### src/rtl/sensor_sample_sequencer_pkg.sv
// Shared types and constants for the six-channel sensor acquisition sequencer.
package sensor_seq_pkg;

    localparam int unsigned NUM_CH = 6;
    localparam int unsigned SLOT_W = 8;
    localparam int unsigned BOUT_W = NUM_CH * SLOT_W;

    typedef enum logic [2:0] {
        ST_IDLE,
        ST_REQ,
        ST_GAP,
        ST_COMMIT,
        ST_WAIT_CALC,
        ST_CAPTURE
    } state_t;

    typedef enum logic [2:0] {
        CH_BPX,
        CH_BMX,
        CH_BPY,
        CH_BMY,
        CH_BPZ,
        CH_BMZ
    } ch_t;

    // Bit offset of each channel's byte inside b_out, indexed by ch_t.
    localparam int unsigned SLOT_LSB [NUM_CH] = '{0, 8, 16, 24, 32, 40};

endpackage

### src/rtl/sensor_sample_sequencer_if.sv
// Shared ADC request/acknowledge port; the sequencer is master, the ADC is slave.
interface sensor_sample_sequencer_if;
    logic              adc_req;
    logic [2:0]        adc_ch;
    logic              adc_ack;
    logic signed [7:0] adc_data;

    modport master (output adc_req, output adc_ch, input adc_ack, input adc_data);
    modport slave  (input adc_req, input adc_ch, output adc_ack, output adc_data);
endinterface

### src/rtl/sensor_sample_sequencer_tmr_vote3.sv
// Bitwise 2-of-3 majority voter; o_mismatch flags any disagreement between copies.
module tmr_vote3 #(
    parameter int unsigned WIDTH = 1
) (
    input  logic [WIDTH-1:0] i_a,
    input  logic [WIDTH-1:0] i_b,
    input  logic [WIDTH-1:0] i_c,
    output logic [WIDTH-1:0] o_y,
    output logic             o_mismatch
);
    assign o_y        = (i_a & i_b) | (i_a & i_c) | (i_b & i_c);
    assign o_mismatch = |((i_a ^ i_b) | (i_a ^ i_c));
endmodule

### src/rtl/sensor_sample_sequencer.sv
// Six-channel ADC acquisition sequencer feeding a coherent sample set to calculator.
// Define SEQ_TMR_EN to triplicate the FSM state, channel and wait counters.
module sensor_sample_sequencer
    import sensor_seq_pkg::*;
#(
    parameter int unsigned TIMEOUT_CYCLES = 255,
    parameter int unsigned PERIOD         = 1000
) (
    input  logic                      clk,
    input  logic                      rst,
    input  logic                      start,
    input  logic                      auto_en,
    sensor_sample_sequencer_if.master adc,
    output logic [BOUT_W-1:0]         b_out,
    input  logic signed [15:0]        calc_psi,
    input  logic signed [15:0]        calc_theta,
    output logic signed [15:0]        omega_psi,
    output logic signed [15:0]        omega_theta,
    output logic                      out_valid,
    output logic                      busy,
    output logic                      err_timeout,
    input  logic                      err_clr,
    output logic                      tmr_err
);

    localparam int unsigned     PCW       = $clog2(PERIOD);
    localparam logic [PCW-1:0]  P_LAST    = PCW'(PERIOD - 1);
    localparam logic [15:0]     WAIT_LAST = 16'(TIMEOUT_CYCLES - 1);

    state_t      w_state, w_state_nxt;
    logic [2:0]  w_ch, w_ch_nxt;
    logic [15:0] w_wait, w_wait_nxt;
    logic        w_tick, w_timeout, w_req, w_commit, w_capture, w_busy;

    logic [PCW-1:0]    r_period;
    logic [SLOT_W-1:0] r_shadow [NUM_CH];
    logic [BOUT_W-1:0] r_b_out;
    logic [15:0]       r_omega_psi, r_omega_theta;
    logic              r_out_valid, r_err_timeout;

    assign w_tick    = auto_en && (r_period == P_LAST);
    assign w_timeout = (w_state == ST_REQ) && !adc.adc_ack && (w_wait == WAIT_LAST);

    // State, channel and wait-counter registers (plain or triplicated).
`ifdef SEQ_TMR_EN
    logic [2:0]  r_state_tmr [3];
    logic [2:0]  r_ch_tmr    [3];
    logic [15:0] r_wait_tmr  [3];
    logic [2:0]  w_state_vote;
    logic        w_state_mis, w_ch_mis, w_wait_mis;
    logic        r_tmr_err;

    tmr_vote3 #(.WIDTH(3)) u_vote_state (
        .i_a(r_state_tmr[0]), .i_b(r_state_tmr[1]), .i_c(r_state_tmr[2]),
        .o_y(w_state_vote), .o_mismatch(w_state_mis));
    tmr_vote3 #(.WIDTH(3)) u_vote_ch (
        .i_a(r_ch_tmr[0]), .i_b(r_ch_tmr[1]), .i_c(r_ch_tmr[2]),
        .o_y(w_ch), .o_mismatch(w_ch_mis));
    tmr_vote3 #(.WIDTH(16)) u_vote_wait (
        .i_a(r_wait_tmr[0]), .i_b(r_wait_tmr[1]), .i_c(r_wait_tmr[2]),
        .o_y(w_wait), .o_mismatch(w_wait_mis));

    assign w_state = state_t'(w_state_vote);
    assign tmr_err = r_tmr_err;

    // Writing the voted next value into every copy scrubs a single upset each cycle.
    always_ff @(posedge clk or posedge rst) begin
        if (rst) begin
            for (int i = 0; i < 3; i++) begin
                r_state_tmr[i] <= ST_IDLE;
                r_ch_tmr[i]    <= '0;
                r_wait_tmr[i]  <= '0;
            end
            r_tmr_err <= 1'b0;
        end else begin
            for (int i = 0; i < 3; i++) begin
                r_state_tmr[i] <= w_state_nxt;
                r_ch_tmr[i]    <= w_ch_nxt;
                r_wait_tmr[i]  <= w_wait_nxt;
            end
            r_tmr_err <= r_tmr_err | w_state_mis | w_ch_mis | w_wait_mis;
        end
    end
`else
    state_t      r_state;
    logic [2:0]  r_ch;
    logic [15:0] r_wait;

    assign w_state = r_state;
    assign w_ch    = r_ch;
    assign w_wait  = r_wait;
    assign tmr_err = 1'b0;

    // NOTE: sequential state uses non-blocking assignments so every register samples pre-edge values.
    always_ff @(posedge clk or posedge rst) begin
        if (rst) begin
            r_state <= ST_IDLE;
            r_ch    <= '0;
            r_wait  <= '0;
        end else begin
            r_state <= w_state_nxt;
            r_ch    <= w_ch_nxt;
            r_wait  <= w_wait_nxt;
        end
    end
`endif

    // NOTE: every output of this block gets a default first, so no latch is inferred.
    always_comb begin
        w_state_nxt = w_state;
        w_ch_nxt    = w_ch;
        w_wait_nxt  = '0;
        case (w_state)
            ST_IDLE: begin
                if (start || w_tick) begin
                    w_state_nxt = ST_REQ;
                    w_ch_nxt    = '0;
                end
            end
            ST_REQ: begin
                if (adc.adc_ack || w_timeout) w_state_nxt = ST_GAP;
                else                          w_wait_nxt  = w_wait + 16'd1;
            end
            ST_GAP: begin
                if (w_ch == 3'(CH_BMZ)) begin
                    w_state_nxt = ST_COMMIT;
                end else begin
                    w_ch_nxt    = w_ch + 3'd1;
                    w_state_nxt = ST_REQ;
                end
            end
            ST_COMMIT:    w_state_nxt = ST_WAIT_CALC;
            ST_WAIT_CALC: w_state_nxt = ST_CAPTURE;
            ST_CAPTURE:   w_state_nxt = ST_IDLE;
            default:      w_state_nxt = ST_IDLE;
        endcase
    end

    always_comb begin
        w_req     = 1'b0;
        w_commit  = 1'b0;
        w_capture = 1'b0;
        w_busy    = (w_state != ST_IDLE);
        case (w_state)
            ST_REQ:     w_req     = 1'b1;
            ST_COMMIT:  w_commit  = 1'b1;
            ST_CAPTURE: w_capture = 1'b1;
            default:    ;
        endcase
    end

    // NOTE: the shadow slots are reset too, so an aborted acquisition never leaks stale samples.
    always_ff @(posedge clk or posedge rst) begin
        if (rst) begin
            r_period      <= '0;
            for (int i = 0; i < NUM_CH; i++) r_shadow[i] <= '0;
            r_b_out       <= '0;
            r_omega_psi   <= '0;
            r_omega_theta <= '0;
            r_out_valid   <= 1'b0;
            r_err_timeout <= 1'b0;
        end else begin
            if (!auto_en || w_tick) r_period <= '0;
            else                    r_period <= r_period + 1'b1;

            if (w_req && adc.adc_ack) r_shadow[w_ch] <= adc.adc_data;
            else if (w_timeout)       r_shadow[w_ch] <= '0;

            if (w_commit) begin
                for (int i = 0; i < NUM_CH; i++) r_b_out[SLOT_LSB[i] +: SLOT_W] <= r_shadow[i];
            end

            r_out_valid <= w_capture;
            if (w_capture) begin
                r_omega_psi   <= calc_psi;
                r_omega_theta <= calc_theta;
            end

            // A timeout in the same cycle as err_clr keeps the flag set.
            if (w_timeout)    r_err_timeout <= 1'b1;
            else if (err_clr) r_err_timeout <= 1'b0;
        end
    end

    assign adc.adc_req  = w_req;
    assign adc.adc_ch   = w_ch;
    assign b_out        = r_b_out;
    assign omega_psi    = r_omega_psi;
    assign omega_theta  = r_omega_theta;
    assign out_valid    = r_out_valid;
    assign busy         = w_busy;
    assign err_timeout  = r_err_timeout;

endmodule

### src/flat_wrapper.sv
// flat-port wrapper written by rule: the top's interface ports become plain ports
module sensor_sample_sequencer_flat import sensor_seq_pkg::*;
#(
    parameter int unsigned TIMEOUT_CYCLES = 255,
    parameter int unsigned PERIOD         = 1000
)
  (clk, rst, start, auto_en, b_out, calc_psi, calc_theta, omega_psi, omega_theta, out_valid, busy, err_timeout, err_clr, tmr_err, adc_adc_req, adc_adc_ch, adc_adc_ack, adc_adc_data);
  sensor_sample_sequencer_if adc_i ();
  input  logic clk;
  input  logic rst;
  input  logic start;
  input  logic auto_en;
  output logic [BOUT_W-1:0] b_out;
  input  logic signed [15:0] calc_psi;
  input  logic signed [15:0] calc_theta;
  output logic signed [15:0] omega_psi;
  output logic signed [15:0] omega_theta;
  output logic out_valid;
  output logic busy;
  output logic err_timeout;
  input  logic err_clr;
  output logic tmr_err;
  output wire logic [$bits(adc_i.adc_req)-1:0] adc_adc_req;
  output wire logic [$bits(adc_i.adc_ch)-1:0] adc_adc_ch;
  input wire logic [$bits(adc_i.adc_ack)-1:0] adc_adc_ack;
  input wire logic [$bits(adc_i.adc_data)-1:0] adc_adc_data;
  assign adc_adc_req = adc_i.adc_req;
  assign adc_adc_ch = adc_i.adc_ch;
  assign adc_i.adc_ack = adc_adc_ack;
  assign adc_i.adc_data = adc_adc_data;
  sensor_sample_sequencer #(.TIMEOUT_CYCLES(TIMEOUT_CYCLES), .PERIOD(PERIOD)) u_core (.clk(clk), .rst(rst), .start(start), .auto_en(auto_en), .adc(adc_i), .b_out(b_out), .calc_psi(calc_psi), .calc_theta(calc_theta), .omega_psi(omega_psi), .omega_theta(omega_theta), .out_valid(out_valid), .busy(busy), .err_timeout(err_timeout), .err_clr(err_clr), .tmr_err(tmr_err));
endmodule
### config.mk
export PLATFORM = asap7
export DESIGN_NAME = sensor_sample_sequencer_flat
export DESIGN_NICKNAME = d
export VERILOG_FILES = /design/src/rtl/sensor_sample_sequencer_pkg.sv /design/src/rtl/sensor_sample_sequencer_if.sv /design/src/rtl/sensor_sample_sequencer_tmr_vote3.sv /design/src/rtl/sensor_sample_sequencer.sv /design/src/flat_wrapper.sv
export SDC_FILE = /design/constraint.sdc
export NUM_CORES = 1
export LEC_CHECK = 0
export BUFFER_PORTS_ARGS = -buffer_cell BUFx2_ASAP7_75t_R
export CORE_MARGIN = 2
export CORE_UTILIZATION = 57
export CORNER = BC
export CTS_CLUSTER_SIZE = 12
export DETAILED_ROUTE_END_ITERATION = 12
export PLACE_DENSITY = 0.82
export SETUP_SLACK_MARGIN = 20.0
export SLEW_MARGIN = 20
export SYNTH_ARGS = -nofsm -noshare
export SYNTH_HDL_FRONTEND = slang
export SYNTH_SLANG_ARGS = --single-unit
### constraint.sdc
# times in ps, capacitances in fF
create_clock -name clk -period 350 [get_ports clk]
set_clock_uncertainty 5 [all_clocks]
set_input_delay 17.5 -clock clk [delete_from_list [all_inputs] [get_ports clk]]
set_output_delay 17.5 -clock clk [all_outputs]
set_load 0.5 [all_outputs]
==> impl_metrics.toml, run 1 <==
[status]
status = "finished with violations"
violations = "hold timing"

[power]
ir_drop_mv = 5.57
p_per_area_nw_per_um2 = 21100
report.power.total_w = 0.00290
p_leak_nw = 65.1

[global_routing]
grt_max_degree = 65
grt_util_m4 = 0.0270
busiest_layer = "M3"
grt_pass1_vias = 7338
grt_overflow = 0
grtUsagem3 = 0.203
grt_pass1_wl_mm = 3.67
track_usage = 0.0926
m2_usage = 0.186

[timing]
finalSetupViolCount = 0
achievable-frequency_mhz = 4000
hold_viol = 4
min_period_ps = 250
timing.final.crit_share = 0.715
worst_pin_slew_ps = 206
hold_ws_ps = -10.3
setup-tns-final_ps = 0
drv_slew = 0
rsz0062_at_grt = "no"
relSlewSlack = 0.355

[yosys]
synth_comb_area_leader = "simple AND/OR/NAND/NOR gates"
synth_most_common_cell = "DFFASRHQNx1"
synth_top_cell_area_share = 0.595
yosys-top-cells-count = "DFFASRHQNx1 (162), INVx1 (144), OA21x2 (85)"
syn-mean-instance-area_sq_um = 0.154
ys_seq_area_frac = 0.595
synthXorXnorAreaFrac = 0.00933
synth_top_cell_by_area = "DFFASRHQNx1"
synth_flop_cell = "DFFASRHQNx1"
synth_compound_area_frac = 0.154
synth-simple-area-share = 0.157
async_flop_share = 1.00
postSynthCellCount = 671
syn-cell-area_sq_um = 103
yosysWarnings = 1
synth_fa_ha_area_frac = 0
synthDistinctLibCells = 30
ys_top_cells_by_area = "DFFASRHQNx1 (60%), OA21x2 (8.4%), INVx1 (6.1%)"
ys_seq_elements = 162

[route]
drc = 0
ant_nets = 0
dr_wl_m4_um = 275
drt-wirelength-per-cell_um = 1.90
drt-m2-wl_um = 686
viasPerCell = 6.45
firstDrtPassIters = 4
routed_wl_mm = 2.31
dr.first_iter.drc_count = 229
dr_wl_m3_mm = 1.23
via_count = 7848

[layout]
n_fill_cell = 777
drive_gt1_frac = 0.419
area_delta_synth_final_pct = 33.1
fin_util = 0.775
fin_nets = 1152
diodes = 0
stdcell_area_sq_um = 137

[critical_path]
cp_top_family = "simple AND/OR/NAND/NOR gates"
reg2reg_to = "u_core.b_out[34]"
r2r_setup_slack_ps = 100
ff2ff_path_depth = 4
path_class = "register to register"
timing.rr.start = "u_core.r_state[1]"
path_buf_inv = 2
worstPathMaxFanout = 40
required_ps = 391
slowest_stage = "AND3x2"
arrival_ps = 291
path_cells = "INVx2 -> AND3x2 -> BUFx6f -> OA21x2"
max_stage_delay_ps = 64
worstSetupEndpointType = "register"
cp-startpoint = "u_core.r_state[1]"
startpoint_type = "register"

[floorplan]
initial_utilization = 0.582
num_rows = 49
ioPinCount = 134
dieWidth_um = 17.5
core_sq_um = 177
die_area_sq_um = 305
fp.dieH_um = 17.5

[min_path]
min_path_type = "primary input to async pin"

[placed_design]
placed_area_sq_um = 122
gp_congestion = 0.574
hpwl_mm = 1.48
port-buffer-count = 132

[cts]
cts_made_buffers = 17
cts.repair.resized = 0
cts_sinks = 162
ctsHtreeMaxLevel = 4
clockRootBuffer = "BUFx4"
clk_latency_ps = 63
path_clk_slew_ps = 13
cts_buffer_depth = 2
cts_tree = "done"
cts_setup_buffers = 0
cts_hold_buf = 143

[run]
maxCapViolCount = 0
-- kinds of logic after synthesis --
family,Yosys count
AOI/OAI and AO/OA,146
DFF,162
buffers and inverters,176
xor gates and xnor gates,6
other,2
and+or+nand+nor,179
-- layout make-up --
cell class | instances | area [sq um] | share of cell area
multi-input cells | 331 | 33.1 | 0.241
well taps | 98 | 2.86 | 0.0208
clock buffers | 23 | 4.55 | 0.0331
repair buffers | 283 | 21.0 | 0.153
inverters | 148 | 6.56 | 0.0478
tie cells | 163 | 7.13 | 0.0519
clock inverters | 9 | 0.802 | 0.00584
flip-flops and latches | 162 | 61.4 | 0.447
-- stage by stage --
stage | cells | worst slack (ps)
floorplan | 832 | 23.2
global placement | 1042 | 116
detailed placement | 1042 | 116
CTS | 1217 | 110
global route | 1217 | 96.7
finish | 1217 | 99.7
-- sequential cells by signal, summed over array words and instances, names as in the netlist, 3 cells and up --
name / flops
u_core.r_state: 3
u_core.r_wait: 16
u_core.b_out: 48
u_core.omega_psi: 16
u_core.r_period: 10
u_core.r_shadow: 48
u_core.omega_theta: 16
u_core.adc.adc_ch: 3
-- worst reg2reg max path, stage by stage, from the launching register on --
cell         delay, ps
DFFASRHQNx1         63
INVx2               22
AND3x2              64
BUFx6f              47
OA21x2              34
-- where the power goes --
| part | internal [W] | switching, W | total (W) |
|---|---|---|---|
| clock | 0.000378 | 0.000274 | 0.000652 |
| combinational | 0.000601 | 0.000511 | 0.00111 |
| sequential | 0.00100 | 0.000137 | 0.00114 |
| total | 0.00198 | 0.000922 | 0.00290 |
-- per-layer routing --
| metal | share of wire | up-vias |
|---|---|---|
| M7 | 0 | - |
| M6 | 0 | 0 |
| M5 | 0.054 | 0 |
| M4 | 0.12 | 114 |
| M3 | 0.53 | 606 |
| M2 | 0.30 | 4242 |
| M1 | - | 2886 |
-- worst max path at each step --
stage,end,slack (ps),cells past startpoint
final,u_core.b_out[34],100,4
after global routing,u_core.b_out[34],97,4
after CTS,u_core.r_shadow[32],110,6
after detailed placement,u_core.r_wait[15],116,5
after global placement,u_core.b_out[34],116,4
after floorplan,u_core.adc.adc_ch[0],23,1
-- placed cells by master (no fill, tap or decap), drive strengths merged, types with 2 or more instances in the layout --
cell | synthesis | layout
AND2 | 8 | 8
AND3 | 30 | 30
AO32 | 49 | 49
AOI21 | 2 | 2
BUF | 28 | 306
DFFASRHQN | 162 | 162
INV | 148 | 157
NAND2 | 65 | 65
NOR2 | 4 | 4
OA21 | 85 | 85
OAI21 | 6 | 6
OR2 | 41 | 41
OR3 | 15 | 15
OR4 | 4 | 4
OR5 | 10 | 10
TIEHI | 1 | 162
XOR2 | 5 | 5
Note: power is estimated with default switching activity, not from simulation.
==> inputs of run 2 (changes only) <==
- ABC_AREA: unset -> 1
- CORE_UTILIZATION: 57 -> 53
- PLACE_DENSITY: 0.82 -> 0.79
- clock period: 350 -> 204 ps (I/O delays scaled with it)
==> run 2 against run 1 <==
Effect of this change:
- the flow still finishes with violations (hold timing)
- flip-flop and latch count stayed put
- design area up 26%
- die area up 27%
- synthesized area increased by 26%
- non-clock buffer count grew 104
- global-route usage increased by 0.58 points
- largest power group is now combinational cells
- synthesized cell count rose by 40%
==> impl_metrics.toml, run 2 <==
[timing]
worst_pin_slew_ps = 131
finalSetupViolCount = 0
rsz0062_at_grt = "yes"
min_period_ps = 202
hold_ws_ps = -1.37
timing.final.crit_share = 0.991
fin_ws_ps = 1.74
relSlewSlack = 0.590
drv_slew = 0
achievable-frequency_mhz = 4940
hold_viol = 5

[floorplan]
initial_utilization = 0.541
ioPinCount = 134
num_rows = 57
dieWidth_um = 19.6
fp.dieH_um = 19.6
die_area_sq_um = 386
core_sq_um = 239

[yosys]
synth_most_common_cell = "DFFASRHQNx1"
yosys-top-cells-count = "DFFASRHQNx1 (162), INVx1 (158), NAND2x1 (128)"
synthDistinctLibCells = 32
ys_seq_elements = 162
syn-mean-instance-area_sq_um = 0.138
synth_top_cell_by_area = "DFFASRHQNx1"
synth_top_cell_area_share = 0.474
ys_seq_area_frac = 0.474
syn-cell-area_sq_um = 130
async_flop_share = 1.00
ys_top_cells_by_area = "DFFASRHQNx1 (47%), NAND2x1 (8.6%), NOR2x1 (7.4%)"
postSynthCellCount = 942
synth_flop_cell = "DFFASRHQNx1"
yosysWarnings = 1

[critical_path]
timing.rr.start = "u_core.r_state[0]"
path_buf_inv = 3
cp_top_family = "simple AND/OR/NAND/NOR gates"
startpoint_type = "register"
reg2reg_to = "u_core.r_shadow[41]"
ff2ff_path_depth = 6
max_stage_delay_ps = 47
slowest_stage = "DFFASRHQNx1"
r2r_setup_slack_ps = 2
worstPathMaxFanout = 12
arrival_ps = 242
path_cells = "INVx1 -> AND4x2 -> INVx3 -> BUFx6f -> OR4x1 -> OAI21x1"
path_class = "register to register"
worstSetupEndpointType = "register"
required_ps = 244

[placed_design]
placed_area_sq_um = 150
hpwl_mm = 1.91
place_ws_ps = 5.89
port-buffer-count = 132
gp_congestion = 0.547

[layout]
final_cell_mix = "BUFx2 (301), DFFASRHQNx1 (162), TIEHIx1 (162)"
n_fill_cell = 1038
layout_commonest_cell = "BUFx2"
diodes = 0
area.sequential_sq_um = 61.4
stdcell_area_sq_um = 173
multi_input_area_sq_um = 56.5
fin_util = 0.723
area_delta_synth_final_pct = 33.6
drive_gt1_frac = 0.328
fin_nets = 1510

[status]
status = "finished with violations"
violations = "hold timing"

[power]
p_leak_nw = 90.3
report.power.total_w = 0.00521
ir_drop_mv = 11.9
p_per_area_nw_per_um2 = 30100

[route]
dr_wl_m4_um = 335
dr.first_iter.drc_count = 244
drc = 0
routed_wl_mm = 3.25
top_layer = "M7"
dr_wl_m3_mm = 1.68
viasPerCell = 6.55
ant_nets = 0
via_count = 10400
drt-m2-wl_um = 994
drt-wirelength-per-cell_um = 2.04
firstDrtPassIters = 4

[global_routing]
grt_max_degree = 38
track_usage = 0.0983
grt_pass1_vias = 9582
grt_overflow = 0
grt_pass1_wl_mm = 4.94

[min_path]
min_path_type = "primary input to async pin"

[cts]
cts_buffer_depth = 2
clk_latency_ps = 66
cts_sinks = 162
cts_tree = "done"
clockRootBuffer = "BUFx4"
ctsHtreeMaxLevel = 4
path_clk_slew_ps = 14
cts_made_buffers = 17

[run]
maxCapViolCount = 0
## run 2: changes by cell type after synthesis, moves of 14 or more
cell	delta
INVx1	+14
NOR2x1	+105
NAND2x1	+63
AO32x1	-49
OA21x2	-75
AND3x1	+22
OR2x2	-39
AO21x1	+82
OAI21x1	+68
NAND3x1	+35
## run 2: worst max-delay path by stage
stage | startpoint | slack (ps) | to | cells past startpoint
floorplan | u_core.r_state[1] | -4 | u_core.r_shadow[30] | 9
finish | u_core.r_state[0] | 2 | u_core.r_shadow[41] | 6
global route | u_core.r_state[0] | -0.4 | u_core.r_shadow[14] | 9
detailed placement | u_core.r_state[1] | 6 | u_core.r_shadow[12] | 8
CTS | u_core.r_state[0] | 11 | u_core.r_shadow[34] | 8
global placement | u_core.r_state[0] | 9 | u_core.r_shadow[28] | 8
## run 2: power breakdown
group / leakage (nW) / switching, W / internal (W) / total, W
Combinational: 68.1 / 0.00131 / 0.00103 / 0.00235
Clock: 4.63 / 0.000513 / 0.000581 / 0.00109
Sequential: 17.6 / 0.000226 / 0.00154 / 0.00177
## run 2: layer usage
metal,up-vias,track usage
M6,4,0
M7,-,0
M5,4,0.0420
M3,890,0.211
M2,5525,0.201
M4,187,0.0253
M1,3814,-
## run 2: cell type report
type                       count  share of cell area
clock buffer                  20              0.0228
clock inverter                12             0.00901
inverter                     169              0.0451
multi-input combinational    563               0.326
sequential                   162               0.355
tap                          114              0.0192
tie                          163              0.0412
timing repair buffer         387               0.181
timing repair inverter         1            0.000337
## run 2: cells by family after synthesis
group | share of synthesized area
AOI/OAI and AO/OA | 0.139
xor gates and xnor gates | 0.00124
buffers and inverters | 0.0934
DFF | 0.474
other | 0.000675
and+or+nand+nor | 0.292
## run 2: stage by stage
| stage | instances | hold slack (ps) | TNS (ps) |
|---|---|---|---|
| floorplan | 1103 | 0.840 | -128 |
| global placement | 1351 | 12.9 | 0 |
| detailed placement | 1351 | 13.0 | 0 |
| CTS | 1574 | 0.427 | 0 |
| global route | 1591 | 1.31 | -0.354 |
| finish | 1591 | -1.37 | 0 |
## run 2: timing repair
item | CTS | global route
setup endpoints to repair | 77 | 157
hold endpoints to repair | 154 | 1
hold buffers | 168 | 1
setup buffers | 21 | 15
resized for setup | 23 | 18
gates cloned | 2 | 1
pin swaps | 14 | 5
## run 2: worst reg2reg max path: cells and delay by family (launching register included)
kind | cells | stage delay [ps]
buffers and inverters | 3 | 51
AOI/OAI and AO/OA | 1 | 8
DFF | 1 | 47
and+or+nand+nor | 2 | 75
==> inputs of run 3 (changes only) <==
--- a/config.mk
+++ b/config.mk
@@ -13,6 +13,7 @@
 export CTS_CLUSTER_SIZE = 12
 export DETAILED_ROUTE_END_ITERATION = 12
+export HOLD_SLACK_MARGIN = 8.0
 export PLACE_DENSITY = 0.79
-export SETUP_SLACK_MARGIN = 20.0
+export SETUP_SLACK_MARGIN = 40.0
 export SLEW_MARGIN = 20
 export SYNTH_ARGS = -nofsm -noshare
==> constraint.sdc (replaced) <==
# times in ps, capacitances in fF
create_clock -name clk -period 204 [get_ports clk]
set_clock_uncertainty 5 [all_clocks]
set_input_delay 0 -clock clk [delete_from_list [all_inputs] [get_ports clk]]
set_output_delay 0 -clock clk [all_outputs]
set_load 0.5 [all_outputs]
==> run 3 against run 2 <==
Effect of this change:
- the flow now finishes without violations
- first-iteration DRC count up 6.1%
- non-clock buffer count up 86
- largest power group unchanged
- sequential power about the same
- design area up 5.2%
- cell count up 5.2%
- global-route usage up 1.0 points
- via count up 5.3%
- die area unchanged
- clock power about the same
==> impl_metrics.toml, run 3 (synthesized netlist as in run 2, its figures left out) <==
[critical_path]
cp_top_family = "simple AND/OR/NAND/NOR gates"
reg2reg_to = "u_core.r_shadow[29]"
ff2ff_path_depth = 9
cp-startpoint = "u_core.r_state[1]"
crit_end = "u_core.r_shadow[29]"
required_ps = 246
path_cells = "INVx3 -> NOR2x2 -> NAND2x2 -> NOR2x2 -> NAND3x2 -> BUFx3 -> BUFx6f -> NAND3x1 -> NAND2x1"
worstPathMaxFanout = 7
path_class = "register to register"
slowest_stage = "DFFASRHQNx1"
worstSetupEndpointType = "register"
r2r_setup_slack_ps = 3
path_depth = 9
timing.rr.start = "u_core.r_state[1]"
startpoint_type = "register"
path_buf_inv = 3
max_stage_delay_ps = 54
critical_path.most_common_cell = "NOR2x2"
arrival_ps = 243

[floorplan]
num_rows = 57
fp.dieH_um = 19.6
ioPinCount = 134
core_sq_um = 239
initial_utilization = 0.541
die_area_sq_um = 386
dieWidth_um = 19.6

[cts]
path_clk_slew_ps = 13
ctsHtreeMaxLevel = 4
clk_latency_ps = 64
cts_tree = "done"
cts_made_buffers = 17
clockRootBuffer = "BUFx4"
cts_sinks = 162
cts_buffer_depth = 2

[power]
p_leak_nw = 98.7
seq_power_share = 0.328
switching_share = 0.390
report.power.total_w = 0.00544
p_comb_frac = 0.478
p_per_area_nw_per_um2 = 29900
power.share.clock = 0.194
ir_drop_mv = 13.2
internal_power_w = 0.00332
p_sw_w = 0.00212

[route]
drc = 0
dr_wl_m4_um = 331
viasPerCell = 6.56
firstDrtPassIters = 4
via_count = 11000
top_layer = "M7"
drt-m2-wl_mm = 1.00
drt-wirelength-per-cell_um = 2.10
ant_nets = 0
dr.first_iter.drc_count = 259
dr_wl_m3_mm = 1.86
routed_wl_mm = 3.51

[timing]
drv_slew = 0
timing.final.crit_share = 0.987
hold_viol = 0
achievable-frequency_mhz = 4970
min_period_ps = 201
finalSetupViolCount = 0
relSlewSlack = 0.501
rsz0062_at_grt = "yes"
worst_pin_slew_ps = 160

[layout]
drive_gt1_frac = 0.381
diodes = 0
layout_commonest_cell = "BUFx2"
n_fill_cell = 954
area_delta_synth_final_pct = 40.6
fin_nets = 1595
stdcell_area_sq_um = 182
final_cell_mix = "BUFx2 (356), DFFASRHQNx1 (162), TIEHIx1 (162)"
stdcell_count = 1673

[placed_design]
hpwl_mm = 1.98
port-buffer-count = 132
gp_congestion = 0.557
placed_area_sq_um = 153
numPlacedInstances = 1365

[global_routing]
grt_max_degree = 40
grt_overflow = 0
grt_pass1_vias = 10300
track_usage = 0.109
grt_pass1_wl_mm = 5.38

[status]
status = "completed"

[min_path]
min_path_type = "primary input to register"
hold_depth = 9
min_from = "adc_adc_data[2]"

[run]
maxCapViolCount = 0
==> run 3: layout make-up <==
| class | count | area [sq um] | area share |
|---|---|---|---|
| multi-input combinational | 563 | 57.9 | 0.318 |
| sequential | 162 | 61.4 | 0.337 |
| timing repair buffer | 473 | 39.6 | 0.217 |
| clock inverter | 7 | 0.612 | 0.00336 |
| tap | 114 | 3.32 | 0.0183 |
| clock buffer | 22 | 4.16 | 0.0228 |
| inverter | 169 | 7.98 | 0.0438 |
| tie | 163 | 7.13 | 0.0391 |
==> run 3: power groups by stage <==
stage | clock network (W) | logic (W) | registers (W)
final | 0.00106 | 0.00260 | 0.00178
after global routing | 0.00109 | 0.00270 | 0.00180
after global placement | 0 | 0.00213 | 0.00180
after CTS | 0.00105 | 0.00245 | 0.00177
after floorplan | 0 | 0.00171 | 0.00179
after detailed placement | 0 | 0.00216 | 0.00180
==> run 3: how the worst min path moves through the flow <==
| stage | slack, ps | endpoint |
|---|---|---|
| after global routing | 10 | u_core.r_shadow[2] |
| after global placement | 3 | u_core.err_timeout |
| after CTS | 8 | u_core.r_shadow[2] |
| after floorplan | -9 | u_core.err_timeout |
| final | 11 | u_core.r_shadow[2] |
| after detailed placement | 3 | u_core.err_timeout |
==> run 3: per-layer routing <==
metal / track usage / up-vias
M1: - / 3980
M6: 0.000785 / 6
M4: 0.0255 / 244
M7: 0.00556 / -
M5: 0.0550 / 6
M2: 0.204 / 5852
M3: 0.239 / 890
==> run 3: per-stage QoR <==
stage / TNS [ps] / hold WS (ps) / util / setup slack [ps]
finish: 0 / 10.8 / 0.761 / 2.72
global route: -28.7 / 9.89 / 0.761 / -2.42
CTS: 0 / 8.14 / 0.754 / 11.0
detailed placement: 0 / 3.07 / 0.640 / 2.00
global placement: 0 / 2.99 / 0.640 / 6.76
floorplan: -128 / -9.36 / - / -3.81
==> run 3: tightest hold or removal path: stages <==
cell and delay (ps):
BUFx2 10, BUFx2 12, BUFx2 12, BUFx2 12
BUFx2 14, NAND3x1 11, NAND2x1 7, OAI21x1 5
NAND2x1 6
==> run 3: what timing repair did <==
action                     in CTS  in global routing
setup buffers                  41                  9
hold buffers                  225                  0
hold endpoints to repair      257                  0
gates cloned                    3                  1
setup endpoints to repair     162                162
pin swaps                      26                 36
gates resized for setup        45                 22
